$ cat config.mk
export PLATFORM = asap7
export DESIGN_NAME = acq_sequencer
export DESIGN_NICKNAME = d
export VERILOG_FILES = /design/src/rtl/acq_sequencer.sv
export SDC_FILE = /design/constraint.sdc
export NUM_CORES = 1
export LEC_CHECK = 0
export ABC_CLOCK_PERIOD_IN_PS = 525
export BUFFER_PORTS_ARGS = -buffer_cell BUFx2_ASAP7_75t_R
export CAP_MARGIN = 25
export CORE_UTILIZATION = 60
export CORNER = TC
export CTS_CLUSTER_DIAMETER = 50
export DETAILED_ROUTE_END_ITERATION = 7
export PLACE_DENSITY = 0.83
export SLEW_MARGIN = 20
export SYNTH_ARGS = -nofsm -noshare
export SYNTH_HDL_FRONTEND = slang
export SYNTH_SLANG_ARGS = --single-unit
$ cat constraint.sdc
# times in ps, capacitances in fF
create_clock -name clk -period 525 [get_ports clk]
set_clock_uncertainty 10 [all_clocks]
set_input_delay 26.25 -clock clk [delete_from_list [all_inputs] [get_ports clk]]
set_output_delay 26.25 -clock clk [all_outputs]
set_load 0.5 [all_outputs]
$ cat src/rtl/acq_sequencer.sv
// Periodic ADC acquisition scheduler: scans masked channels through convert, filter and compare.
// Latency: scan starts 1 cycle after tick/single_shot; at least 5 cycles per channel; scan_done 1 cycle after last NEXT.
// Backpressure: each stage waits on its done input (watchdog-bounded); a tick that arrives while busy is dropped and flagged.
module acq_sequencer #(
    parameter int SAMPLE_PERIOD = 1000,
    parameter int TIMEOUT       = 256,
    parameter int NCH           = 4,
    parameter int CHW           = 2
) (
    input  logic           clk,
    input  logic           reset,
    input  logic           enable,
    input  logic           single_shot,
    input  logic [NCH-1:0] ch_mask,
    input  logic           err_clr,
    input  logic           data_ready,
    input  logic           filter_done,
    input  logic           compare_done,
    output logic           start_conversion,
    output logic [CHW-1:0] adc_channel,
    output logic           filter_enable,
    output logic           compare_enable,
    output logic           busy,
    output logic           scan_done,
    output logic           timeout_err,
    output logic           overrun
);

    localparam int PW = (SAMPLE_PERIOD > 2) ? $clog2(SAMPLE_PERIOD) : 1;
    localparam int WW = $clog2(TIMEOUT + 1);
    localparam logic [PW-1:0] PERIOD_RELOAD = PW'(SAMPLE_PERIOD - 1);
    localparam logic [WW-1:0] WD_LAST       = WW'(TIMEOUT - 1);

    localparam logic [2:0] S_IDLE     = 3'd0;
    localparam logic [2:0] S_START    = 3'd1;
    localparam logic [2:0] S_WAIT_ADC = 3'd2;
    localparam logic [2:0] S_FILTER   = 3'd3;
    localparam logic [2:0] S_COMPARE  = 3'd4;
    localparam logic [2:0] S_NEXT     = 3'd5;

    logic [2:0]     state_q, state_d;
    logic [PW-1:0]  period_q, period_d;
    logic [WW-1:0]  wd_q, wd_d;
    logic [NCH-1:0] mask_q, mask_d;
    logic [CHW-1:0] ch_q, ch_d;
    logic           start_q, start_d;
    logic           filt_q, filt_d;
    logic           cmp_q, cmp_d;
    logic           busy_q, busy_d;
    logic           done_q, done_d;
    logic           tmo_q, tmo_d;
    logic           ovr_q, ovr_d;

    logic           tick;
    logic           wd_expire;
    logic           set_tmo;
    logic [CHW-1:0] low_idx;
    logic [CHW-1:0] nxt_idx;
    logic           nxt_found;

    // Sample-rate divider: counts down while enabled, held at reload otherwise.
    always_comb begin
        tick     = 1'b0;
        period_d = period_q;
        if (!enable) begin
            period_d = PERIOD_RELOAD;
        end else if (period_q == '0) begin
            tick     = 1'b1;
            period_d = PERIOD_RELOAD;
        end else begin
            period_d = period_q - PW'(1);
        end
    end

    // Channel pickers: lowest set bit of the live mask, next set bit above the current channel in the snapshot.
    always_comb begin
        low_idx   = '0;
        nxt_idx   = ch_q;
        nxt_found = 1'b0;
        for (int i = NCH - 1; i >= 0; i--) begin
            if (ch_mask[i]) begin
                low_idx = CHW'(i);
            end
        end
        for (int i = NCH - 1; i >= 0; i--) begin
            if (mask_q[i] && (i > int'(ch_q))) begin
                nxt_found = 1'b1;
                nxt_idx   = CHW'(i);
            end
        end
    end

    // Scan FSM: next state, snapshot/channel updates and watchdog abort.
    always_comb begin
        state_d   = state_q;
        mask_d    = mask_q;
        ch_d      = ch_q;
        set_tmo   = 1'b0;
        wd_expire = (wd_q == WD_LAST);
        case (state_q)
            S_IDLE: begin
                if ((tick || single_shot) && (ch_mask != '0)) begin
                    mask_d  = ch_mask;
                    ch_d    = low_idx;
                    state_d = S_START;
                end
            end
            S_START: state_d = S_WAIT_ADC;
            S_WAIT_ADC: begin
                if (data_ready) begin
                    state_d = S_FILTER;
                end else if (wd_expire) begin
                    set_tmo = 1'b1;
                    state_d = S_IDLE;
                end
            end
            S_FILTER: begin
                if (filter_done) begin
                    state_d = S_COMPARE;
                end else if (wd_expire) begin
                    set_tmo = 1'b1;
                    state_d = S_IDLE;
                end
            end
            S_COMPARE: begin
                if (compare_done) begin
                    state_d = S_NEXT;
                end else if (wd_expire) begin
                    set_tmo = 1'b1;
                    state_d = S_IDLE;
                end
            end
            S_NEXT: begin
                if (nxt_found) begin
                    ch_d    = nxt_idx;
                    state_d = S_START;
                end else begin
                    state_d = S_IDLE;
                end
            end
            default: state_d = S_IDLE;
        endcase
    end

    // Watchdog: restarts on entry to a wait state, counts while staying there.
    always_comb begin
        wd_d = '0;
        if ((state_d == S_WAIT_ADC) || (state_d == S_FILTER) || (state_d == S_COMPARE)) begin
            if (state_d == state_q) begin
                wd_d = wd_q + WW'(1);
            end
        end
    end

    // Registered Moore outputs decoded from the next state; sticky flags where set beats clear.
    always_comb begin
        start_d = (state_d == S_START);
        filt_d  = (state_d == S_FILTER);
        cmp_d   = (state_d == S_COMPARE);
        busy_d  = (state_d != S_IDLE);
        done_d  = (state_q == S_NEXT) && (state_d == S_IDLE);
        tmo_d   = set_tmo ? 1'b1 : (err_clr ? 1'b0 : tmo_q);
        ovr_d   = (tick && (state_q != S_IDLE)) ? 1'b1 : (err_clr ? 1'b0 : ovr_q);
    end

    // State and output registers.
    always_ff @(posedge clk or negedge reset) begin
        if (!reset) begin
            state_q  <= S_IDLE;
            period_q <= PERIOD_RELOAD;
            wd_q     <= '0;
            mask_q   <= '0;
            ch_q     <= '0;
            start_q  <= 1'b0;
            filt_q   <= 1'b0;
            cmp_q    <= 1'b0;
            busy_q   <= 1'b0;
            done_q   <= 1'b0;
            tmo_q    <= 1'b0;
            ovr_q    <= 1'b0;
        end else begin
            state_q  <= state_d;
            period_q <= period_d;
            wd_q     <= wd_d;
            mask_q   <= mask_d;
            ch_q     <= ch_d;
            start_q  <= start_d;
            filt_q   <= filt_d;
            cmp_q    <= cmp_d;
            busy_q   <= busy_d;
            done_q   <= done_d;
            tmo_q    <= tmo_d;
            ovr_q    <= ovr_d;
        end
    end

    assign start_conversion = start_q;
    assign adc_channel      = ch_q;
    assign filter_enable    = filt_q;
    assign compare_enable   = cmp_q;
    assign busy             = busy_q;
    assign scan_done        = done_q;
    assign timeout_err      = tmo_q;
    assign overrun          = ovr_q;

endmodule

* Word-level counts from Yosys, hierarchy flattened
Cells that the tools add are included.
Word-level totals: flip-flop bits (word level) 35
Operators by class: add/sub/neg operators 2, order comparisons 3, eq/ne operators 14, muxes and demuxes 34, reduce and logical (&&, ||, !) cells 20
Operator list (count):
- 10-bit two-way mux | 2
- 2-bit two-way mux | 9
- 9-bit two-way mux | 2
- 3-bit case mux with 6 select lines | 1
- 3-bit two-way mux | 5
- 1-bit two-way mux | 13
- 3-bit by 2-bit equality test with 1-bit output, second input constant | 4
- 10-bit zero test | 1
- 10-bit by 1-bit subtractor with 10-bit output, second input constant | 1
- 9-bit by 1-bit adder with 9-bit output, second input constant | 1
- 3-bit equality test, second input constant | 3
- 9-bit by 8-bit equality test with 1-bit output, second input constant | 1
- 3-bit by 1-bit equality test with 1-bit output, second input constant | 2
- 1-bit logical AND | 6
- 3-bit zero test | 2
- 2-bit nonzero test | 3
- 3-bit nonzero test | 2
- 2-bit greater-than comparator, first input constant | 2
- 2-bit != test, second input constant | 2
- 4-bit != test, second input constant | 1
- 2-bit case mux with 2 select lines | 1
- 4-bit AND reduction | 1
- 4-bit nonzero test | 1
- 3-bit equality test | 1
- 4 further kinds | 6

* Depth between registers and ports, before layout
Gate-level depths: netlist of the first run.
word-level depth 11, depth in mapped cells 8, gate-level depth less buffers 7

* Worst setup path before layout of the first run
OpenSTA, ideal clock, no wires.
path kind reg2reg, from reg wd_q[0], to reg wd_q[4], setup time 21.8 ps, arrival time 340.9 ps, required time 493.2 ps, setup slack 152.3 ps, cell stages (with the launch flop) 8, path through DFFASRHQNx1 > OR5x1 > OR5x1 > AOI221x1 > AO21x1 > OA211x2 > BUFx3 > AND4x2
Between the ends: longest elaborated chain between the ends 8, elaborated cells between the ends (all ways) 15, those cells by class 1 x add/sub; 5 x eq/ne; 7 x mux; 2 x reduce/logical
RTL lines:
- start: declaration | line 43 | logic [WW-1:0] wd_q, wd_d;
- start signal: assignment | line 184 | wd_q <= wd_d;
- 9-bit by 8-bit equality test with 1-bit output | line 99 | wd_expire = (wd_q == WD_LAST);
- 3-bit two-way mux | line 112, 120, 128
- 3-bit two-way mux (on tied branches) | line 126, 110, 118
- 3-bit case mux with 6 select lines | line 100 | case (state_q)
- 3-bit by 2-bit equality test with 1-bit output | line 148 | if ((state_d == S_WAIT_ADC) || (state_d == S_FILTER) || (state_d == S_COMPARE)) begin
- 1-bit logical OR (2 in series) | line 148
- 9-bit two-way mux * | line 148
- named net wd_d[4] | line 43
Mark *: on every way through the listed nets, which the timed path passes. The rest lies on a longest branch. A chain may end at the register's enable or synchronous reset.

* Worst setup path in the final report of the first run
Ends and elaborated chain as after synthesis.

==> metrics.txt, run 1 <==
status=finished, final reports clean; Net Sw Frac=a little under two fifths; cells after synthesis=175; DRC=0; Core Footprint=42.34 µm²; worst path required time=548 ps; fillers=approximately 220; H-tree depth=2; fin nets=247; R2R Path End=wd_q[4]$_DFF_PN0_; #FFs+latches synth=34; setup_tns=0 ps; dpl cell area=just under 30 µm²; area grow syn2layout=18.24%; Critical Path AT=approximately 400 ps; hold crit path type=in -> async; VDD IR max=approximately 0.0016 V; first-pass GRT wire length=742 µm; Fmax achieved=~2600 MHz; Register-to-Register Path Depth=6; grt total ovfl=0; PwrDens=between 7000 and 8000 nW/µm²; asr flop ratio synth=100.0%; Yosys cell types=26; sequential power share=around two fifths; Die ar.=73.77 µm²; DR vias=~1800; final setup fails=0; Setup Buffers After CTS=0; Die Width=approximately 8.6 µm; Comb power frac=a little over two fifths; end of the critical path=wd_q[4]$_DFF_PN0_; leakage power=0.02044 µW; Crit Path Class=reg -> reg; vias per cell=6.227; Seq/Total Area, Yosys=49.47%; Crit. Startpoint=wd_q[0]$_DFF_PN0_; Worst setup EP type=flip-flop; Period Utilization, post-route=73.53%; Hold Vio Cnt, Final=0; share of layout cells above drive strength 1=29.49%; FP Rows=24; total CTS buffers=5; number of global-route vias before repair=1661; Max-Cap Viols=0; relative slew slack=between 40% and 50%; CTS tree=built; Final Wtd Congestion=0.5224; placed insts=270; Wirelength per Cell=between 1.5 and 2 µm; drt first pass iters=4; Min Clock Period, post-route=about 390 ps; final max-slew violation count=0; Non-Filler Instances=282; Die Y-Extent=8.589 µm; clk slew on worst S/H paths=just under 30 ps; Least-Margin Pin Slew=163.6 ps; Mean Syn Cell Area=approximately 0.15 µm²; Starting DRT DRC Count=22; pin count of the biggest net entering global routing=35; worst r2r src=wd_q[0]$_DFF_PN0_; Synth warnings=1; internal power=147.5 µW; CP Launch Type=flip-flop; Root Driver=BUFx2; Main synth FF type=DFFASRHQNx1; All-Layer GR Usage=between 7 and 8%; hold_ws=4.213 ps; CTS sink cnt=34; Skew-Pair Late Insertion Delay=around 50 ps; CTS max path bufs=2; drt total wl=434 µm; Finished Cell Area=30.81 µm²; unrepaired setup endpoints after global routing=no; Starting Density=just over 60%; clock share of power=16.3%; Antenna Cells=0; NetSw=91.78 µW; IO Count=21; crit-path max FO=9; # port buffers=20; ANT nets after route=0; DP Wirelength=approximately 330 µm; R2R setup slack=139 ps; Synth Cell Area=between 20 and 30 µm²
-- cells in the mapped netlist (2+ instances only) --
master | instances | area [µm²]
AO21x1 | 9 | 0.7873
AND4x1 | 4 | 0.4082
AO32x1 | 2 | 0.2333
INVx1 | 22 | 0.9623
OR5x1 | 2 | 0.2333
NOR2x1 | 5 | 0.4374
BUFx2 | 4 | 0.2916
NAND2x1 | 15 | 1.312
AOI21x1 | 3 | 0.3499
OR4x1 | 5 | 0.5103
OA21x2 | 8 | 0.8165
OAI21x1 | 5 | 0.5832
DFFASRHQNx1 | 34 | 12.89
AND4x2 | 4 | 0.4666
XOR2x2 | 6 | 0.9623
XNOR2x2 | 5 | 0.8019
AND2x2 | 7 | 0.6124
OA211x2 | 3 | 0.3499
OR2x2 | 3 | 0.2624
AND3x1 | 16 | 1.400
OR3x1 | 8 | 0.6998
-- critical path: stages (launching register included) --
cell,delay (ps)
DFFASRHQNx1,80
OR5x1,72
OR5x1,67
AOI221x1,33
AO21x1,25
OA211x2,40
AND4x2,39
-- cell type report --
cell class                      count  area, µm²  area share [%]
Tap cell                           48      1.400           4.543
Timing Repair Buffer               26      1.895           6.152
Clock buffer                        6     0.5395           1.751
Multi-Input combinational cell    112      11.63           37.77
Sequential cell                    34      12.89           41.84
Inverter                           22     0.9623           3.124
Tie cell                           34      1.487           4.827
-- worst min-delay path by stage --
stage	start	endpoint
after floorplan	reset	period_q[0]$_DFF_PN1_
after global placement	err_clr	overrun$_DFFE_PN0P_
after detailed placement	err_clr	overrun$_DFFE_PN0P_
after CTS	err_clr	overrun$_DFFE_PN0P_
after global routing	err_clr	timeout_err$_DFFE_PN0P_
final	reset	adc_channel[1]$_DFFE_PN0P_
-- placed cells by master (no fill, tap or decap) --
master,netlist,final
AND2x2,7,7
OAI21x1,5,5
NAND2x1,15,15
BUFx8,0,1
BUFx2,4,31
OA211x2,3,3
AND4x1,4,4
OR3x1,8,8
AOI221x1,1,1
AO32x1,2,2
TIEHIx1,1,34
NOR2x1,5,5
OA21x2,8,8
INVx1,22,22
OR4x1,5,5
AOI21x1,3,3
DFFASRHQNx1,34,34
AND3x1,16,16
XOR2x2,6,6
OR2x2,3,3
OR5x1,2,2
AND3x4,1,1
XNOR2x2,5,5
AO21x1,9,9
AND4x2,4,4
-- sequential cells by signal, summed over array words and instances, names as in the netlist --
name	flops
scan_done	1
adc_channel	2
state_q	3
compare_enable	1
start_conversion	1
filter_enable	1
busy	1
mask_q	3
timeout_err	1
period_q	10
overrun	1
wd_q	9
-- metal layers --
layer  routed length [µm]  global-route usage [%]  up-vias
M1                      -                       -      676
M2                    147                   16.48      949
M3                    234                   15.99      116
M4                     43                   2.633       15
M5                     10                   2.069        0
M6                      0                       0        0
M7                      0                       0        -
-- timing repair --
| item | 4_1_cts | 5_1_grt |
|---|---|---|
| resized for setup | 0 | 0 |
| hold endpoints to repair | 39 | 0 |
| hold buffers | 6 | 0 |
-- through the flow --
step                setup WS (ps)  total power [µW]  util (%)
floorplan                   152.3             192.6         -
global placement            152.8             197.7     70.45
detailed placement          144.8             201.2     70.45
CTS                         139.5             239.5     72.76
global route                130.7             247.9     72.76
finish                      139.0             239.3     72.76
-- power groups by stage --
stage | Combinational (µW) | Sequential [µW] | Clock (µW)
after CTS | 103 | 97.0 | 39.3
after detailed placement | 102 | 99.1 | 0
after global routing | 108 | 98.3 | 41.2
final | 103 | 97.2 | 39.1
after global placement | 99.3 | 98.4 | 0
after floorplan | 98.0 | 94.6 | 0
-- cells by family after synthesis --
logic type | after synthesis | synth area share (%)
AO/OA/AOI/OAI | 31 | 12.76
AND/OR/NAND/NOR | 70 | 25.13
XOR/XNOR | 11 | 6.771
other | 1 | 0.1679
flip-flops | 34 | 49.47
buffers and inverters | 28 | 5.708
Power figures use the tool's default switching activity.
==> run 2: changes to the inputs <==
--- a/config.mk
+++ b/config.mk
@@ -5,14 +5,14 @@
 export SDC_FILE = /design/constraint.sdc
 export NUM_CORES = 1
 export LEC_CHECK = 0
-export ABC_CLOCK_PERIOD_IN_PS = 525
+export ABC_CLOCK_PERIOD_IN_PS = 370
 export BUFFER_PORTS_ARGS = -buffer_cell BUFx2_ASAP7_75t_R
 export CAP_MARGIN = 25
-export CORE_UTILIZATION = 60
+export CORE_UTILIZATION = 58
 export CORNER = TC
 export CTS_CLUSTER_DIAMETER = 50
 export DETAILED_ROUTE_END_ITERATION = 7
-export PLACE_DENSITY = 0.83
+export PLACE_DENSITY = 0.8
 export SLEW_MARGIN = 20
 export SYNTH_ARGS = -nofsm -noshare
 export SYNTH_HDL_FRONTEND = slang
==> constraint.sdc (replaced) <==
# times in ps, capacitances in fF
create_clock -name clk -period 370 [get_ports clk]
set_clock_uncertainty 10 [all_clocks]
set_input_delay 18.5 -clock clk [delete_from_list [all_inputs] [get_ports clk]]
set_output_delay 18.5 -clock clk [all_outputs]
set_load 0.5 [all_outputs]
==> run 2 against run 1 <==
Global-route usage is 0.17 points higher. Hold slack worse by 1.9 ps. Sequential power is 40% higher. Via count is 4.1% higher. Sequential share of layout area is 1.8 points lower. Register-to-register slack worse by 130 ps. Worst setup slack worse by 130 ps. Largest power group unchanged. Combinational power is 49% higher. Die area is 2.6% higher. First-iteration DRC count is 27% lower.
==> metrics.txt, run 2 (synthesis gave the netlist of run 1 again) <==
status=finished, final reports clean; DRC=0 (unchanged); Hold Path Sink=adc_channel[1]$_DFFE_PN0P_; Skew-Pair Late Insertion Delay=52 ps (+2 ps); H-tree depth=2 (unchanged); Die ar.=75.72 µm² (+2.6%); Hold Vio Cnt, Final=0 (unchanged); max reg flops=10 (unchanged); CTS sink cnt=34 (unchanged); leakage power=0.02221 µW (+8.7%); Max-Cap Viols=0 (unchanged); Min Clock Period, post-route=358.1 ps (-27.95 ps); drt total wl=449 µm (+3.5%); Worst Min Path Start=ch_mask[0]; setup_tns=0 ps (unchanged); All-Layer GR Usage=7.843% (+0.17 points); Die Y-Extent=8.702 µm (+1.3%); CTS tree=built; largest reg by FF count=period_q; final setup fails=0 (unchanged); relative slew slack=64.96% (+16 points); area grow syn2layout=23.51%; vias per cell=6.134 (-1.5%); Starting Density=60.53% (-1.0 points); leading cell type in the layout, fill and taps excluded=BUFx2; hold path depth=4; Starting DRT DRC Count=16 (-27%); Period Utilization, post-route=96.78% (+23 points); gr busiest metal=M2; share of layout cells above drive strength 1=34.00% (+4.5 points); IO Count=21 (unchanged); Finished Cell Area=32.18 µm² (+4.4%); final max-slew violation count=0 (unchanged); CTS max path bufs=2 (unchanged); ANT nets after route=0 (unchanged); VDD IR max=0.003369 V (+110%); R2R Path End=wd_q[7]$_DFF_PN0_; Largest regs=period_q: 10 flops, wd_q: 9 flops; Final Wtd Congestion=0.5037 (-3.6%); clk slew on worst S/H paths=33 ps (+4 ps); Least-Margin Pin Slew=112.1 ps (-51.47 ps); Critical Path AT=382 ps (-27 ps); PwrDens=11280 nW/µm² (+45%); Worst setup EP type=flip-flop; R2R setup slack=12 ps (-127 ps); grt M4 use=2.539% (-0.094 points); Fmax achieved=2793 MHz (+7.8%); fin nets=261 (+5.7%); M2 usage=16.67% (+0.19 points); Register-to-Register Path Depth=6 (unchanged); # port buffers=20 (unchanged); DP Wirelength=321.7 µm (-2.8%); fillers=207 (-6.3%); Root Driver=BUFx2; Core Footprint=43.04 µm² (+1.7%); worst r2r src=wd_q[1]$_DFF_PN0_; M3 Use GR=16.29% (+0.30 points); Die Width=8.702 µm (+1.3%); CP Launch Type=flip-flop; Setup Buffers After CTS=0 (unchanged); worst path required time=394 ps (-154 ps); Antenna Cells=0 (unchanged); total power=363.0 µW (+52%); total CTS buffers=5 (unchanged); Crit Path Class=reg -> reg; hold crit path type=in -> reg; pin count of the biggest net entering global routing=27 (-23%); crit-path max FO=9 (unchanged); grt total ovfl=0 (unchanged); commonest cells after routing, fill and taps aside=BUFx2, DFFASRHQNx1, TIEHIx1, INVx1, AND3x1; hold_ws=2.273 ps (-1.941 ps); number of global-route vias before repair=1756 (+5.7%); DR vias=1828 (+4.1%); Wirelength per Cell=1.507 µm (-2.1%); unrepaired setup endpoints after global routing=no; drt first pass iters=3 (-1); first-pass GRT wire length=772 µm (+4.0%); FP Rows=24 (unchanged); dpl cell area=30.09 µm² (+0.88%)
[run 2: timing repair]
item                      in CTS  in global routing
hold buffers                  16                  1
hold endpoints to repair      41                  1
gates resized for setup        0                  0
[run 2: worst max-delay path by stage]
stage | from | end | slack (ps) | cells past startpoint
4_1_cts | wd_q[1]$_DFF_PN0_ | wd_q[7]$_DFF_PN0_ | 12 | 6
3_3_place_gp | wd_q[1]$_DFF_PN0_ | wd_q[2]$_DFF_PN0_ | 26 | 6
2_1_floorplan | wd_q[1]$_DFF_PN0_ | wd_q[4]$_DFF_PN0_ | 0.5 | 7
5_1_grt | wd_q[1]$_DFF_PN0_ | wd_q[7]$_DFF_PN0_ | 4 | 6
3_5_place_dp | wd_q[1]$_DFF_PN0_ | wd_q[2]$_DFF_PN0_ | 17 | 6
6_report | wd_q[1]$_DFF_PN0_ | wd_q[7]$_DFF_PN0_ | 12 | 6
[run 2: worst max-delay path, cell delays in order, from the launching register on]
cell and delay [ps]:
DFFASRHQNx1 78, OR5x1 59, OR5x1 56, AOI221x1 32, AO21x1 26, OA211x2 40, AND4x2 39
[run 2: power by group]
part,internal (µW),switching [µW]
clock,37.4,36.8
sequential,114,21.7
combinational,75.9,76.8
total,228,135
[run 2: layout make-up]
cell class	count	area (µm²)	area share (%)
Clock buffer	7	0.7727	2.401
Clock inverter	1	0.07290	0.2266
Inverter	22	0.9623	2.990
Timing Repair Buffer	40	2.960	9.198
Tie cell	34	1.487	4.622
Multi-Input combinational cell	112	11.63	36.16
Tap cell	48	1.400	4.350
Sequential cell	34	12.89	40.05
[run 2: metal layers]
metal | share of wire (%) | vias up | routed length, µm
M1 | - | 707 | -
M2 | 35 | 983 | 155
M3 | 52 | 122 | 234
M4 | 10 | 16 | 45
M5 | 2.9 | 0 | 13
M6 | 0 | 0 | 0
M7 | 0 | - | 0
[run 2: through the flow]
| stage | setup slack (ps) | utilization, % | std cells |
|---|---|---|---|
| final | 11.91 | 74.76 | 298 |
| after detailed placement | 17.39 | 69.92 | 273 |
| after CTS | 12.36 | 74.59 | 297 |
| after floorplan | 0.4823 | - | 208 |
| after global routing | 4.074 | 74.76 | 298 |
| after global placement | 26.26 | 69.92 | 273 |
==> run 3: changes to the inputs <==
--- a/config.mk
+++ b/config.mk
@@ -8,11 +8,13 @@
 export ABC_CLOCK_PERIOD_IN_PS = 370
 export BUFFER_PORTS_ARGS = -buffer_cell BUFx2_ASAP7_75t_R
 export CAP_MARGIN = 25
-export CORE_UTILIZATION = 58
+export CELL_PAD_IN_SITES_DETAIL_PLACEMENT = 1
+export CELL_PAD_IN_SITES_GLOBAL_PLACEMENT = 2
+export CORE_UTILIZATION = 40
 export CORNER = TC
 export CTS_CLUSTER_DIAMETER = 50
 export DETAILED_ROUTE_END_ITERATION = 7
-export PLACE_DENSITY = 0.8
+export PLACE_DENSITY_LB_ADDON = 0.1
 export SLEW_MARGIN = 20
 export SYNTH_ARGS = -nofsm -noshare
 export SYNTH_HDL_FRONTEND = slang
==> run 3 against run 2 <==
Die area rose by 34%. Critical path type unchanged. Combinational power about the same. Cell area fell by 0.59%.
==> metrics.txt, run 3 (synthesis gave the netlist of run 1 again) <==
Least-Margin Pin Slew=150.5 ps (+38.42 ps); worst path required time=394 ps (about the same); clk slew on worst S/H paths=28 ps (-5 ps); final max-slew violation count=0 (unchanged); setup_tns=0 ps (unchanged); Worst setup EP type=flip-flop; VDD IR max=0.001955 V (-42%); Non-Filler Instances=305 (+2.3%); hold crit path type=in -> reg; Root Driver=BUFx2; CTS max path bufs=2 (unchanged); largest reg by FF count=period_q; final setup fails=0 (unchanged); DRC=0 (unchanged); status=finished, final reports clean; Worst Min Path Start=enable; Min Clock Period, post-route=355.8 ps (-2.275 ps); crit-path leading delay family=simple AND/OR/NAND/NOR gates; Starting Density=41.64% (-19 points); DP Wirelength=366.8 µm (+14%); CP Buf/Inv Count=0 (unchanged); All-Layer GR Usage=6.386% (-1.5 points); Fmax achieved=2810 MHz (+0.64%); hold_buf cts=15 (-1); vias per cell=5.911 (-3.6%); IO Count=21 (unchanged); H-tree depth=2 (unchanged); ANT nets after route=0 (unchanged); WL M4=31 µm (-31%); area occupied by multi-input gates=11.63 µm² (unchanged); CP Launch Type=flip-flop; Antenna Cells=0 (unchanged); max reg flops=10 (unchanged); number of global-route vias before repair=1832 (+4.3%); Wirelength per Cell=1.643 µm (+9.0%); Final Wtd Congestion=0.5497 (+9.1%); Register-to-Register Path Depth=6 (unchanged); Hold Vio Cnt, Final=0 (unchanged); PwrDens=10720 nW/µm² (-4.9%); FP Rows=29 (+21%); drt first pass iters=3 (unchanged); CTS sink cnt=34 (unchanged); R2R setup slack=14 ps (+2 ps); # port buffers=20 (unchanged); Critical Path AT=380 ps (-2 ps); Core Footprint=62.58 µm² (+45%); Period Utilization, post-route=96.17% (-0.61 points); Starting DRT DRC Count=14 (-2); DR vias=1803 (-1.4%); Skew-Pair Late Insertion Delay=51 ps (-2 ps); hold path depth=4 (unchanged); Setup Buffers After CTS=0 (unchanged); area grow syn2layout=22.78%; relative slew slack=52.96% (-12 points); grt total ovfl=0 (unchanged); worst r2r src=wd_q[1]$_DFF_PN0_; R2R Path End=wd_q[6]$_DFF_PN0_; unrepaired setup endpoints after global routing=no; placed insts=283 (+3.7%); Max-Cap Viols=0 (unchanged); M2 WL=192 µm (+24%); commonest cells after routing, fill and taps aside=BUFx2, DFFASRHQNx1, TIEHIx1, INVx1, AND3x1; post-CTS sizing=0 (unchanged); Largest regs=period_q: 10 flops, wd_q: 9 flops; cell mode on critical path=OR5x1; leakage power=0.02152 µW (-3.1%); first-pass GRT wire length=820 µm (+6.2%); total CTS buffers=5 (unchanged); Die Y-Extent=10.07 µm (+16%); Die ar.=101.4 µm² (+34%); fin nets=259 (-0.77%); Die Width=10.07 µm (+16%); leading cell type in the layout, fill and taps excluded=BUFx2; CTS tree=built; register area=12.89 µm² (unchanged); CP max-delay cell=DFFASRHQNx1; pin count of the biggest net entering global routing=31 (+15%); slowest cell delay on critical path=78 ps (about the same); Crit Path Class=reg -> reg; share of layout cells above drive strength 1=33.20% (-0.80 points); crit path cell chain=OR5x1 -> OR5x1 -> AOI221x1 -> AO21x1 -> OA211x2 -> AND4x2; Hold Path Sink=period_q[0]$_DFF_PN1_; WL M3=263 µm (+12%); fillers=449 (+120%); drt total wl=501 µm (+12%); crit-path max FO=9 (unchanged)
run 3: cell types whose count changed in the layout (fill, tap and decap cells not counted), sizes merged:
cell and delta:
BUF -2, INV -1
run 3: tightest hold or removal path: cells and delay by family:
| kind | cells | cell delay (ps) |
|---|---|---|
| buf+inv | 3 | 51 |
| simple gates | 1 | 11 |
run 3: power breakdown:
group / internal (µW) / total [µW] / switching, µW
registers: 115 / 137 / 21.9
logic: 75.6 / 154 / 78.1
clock network: 19.1 / 52.8 / 33.7
total: 209 / 343 / 134
run 3: per-layer routing:
layer | vias up | global-route usage (%) | share of wire, %
M5 | 0 | 1.902 | 2.6
M2 | 1035 | 12.90 | 38
M1 | 701 | - | -
M6 | 0 | 0 | 0
M3 | 53 | 13.91 | 52
M7 | - | 0 | 0
M4 | 14 | 2.230 | 6.2
run 3: layout make-up:
type	instances	share of cell area, %
flip-flops and latches	34	40.29
multi-input cells	112	36.37
repair buffers	38	8.797
well taps	58	5.287
tie cells	34	4.649
inverters	22	3.008
clock buffers	7	1.595
run 3: how the worst max path moves through the flow:
stage / startpoint / endpoint / depth (start not counted)
floorplan: wd_q[1]$_DFF_PN0_ / wd_q[4]$_DFF_PN0_ / 7
global placement: wd_q[1]$_DFF_PN0_ / wd_q[4]$_DFF_PN0_ / 6
detailed placement: wd_q[1]$_DFF_PN0_ / wd_q[4]$_DFF_PN0_ / 6
CTS: wd_q[1]$_DFF_PN0_ / wd_q[6]$_DFF_PN0_ / 6
global route: wd_q[1]$_DFF_PN0_ / wd_q[6]$_DFF_PN0_ / 6
finish: wd_q[1]$_DFF_PN0_ / wd_q[6]$_DFF_PN0_ / 6
run 3: stage by stage:
step                      hold slack, ps  worst slack (ps)  instance area [µm²]  power, µW  utilization (%)
after floorplan                   -18.17            0.4823                27.50      273.2                -
after global routing             0.06515             4.558                31.99      357.2            51.12
after global placement             38.24             24.80                30.38      284.8            48.56
after detailed placement           38.59             16.75                30.38      287.5            48.56
final                              2.993             14.19                31.99      343.1            51.12
after CTS                          1.091             14.44                31.99      344.4            51.12
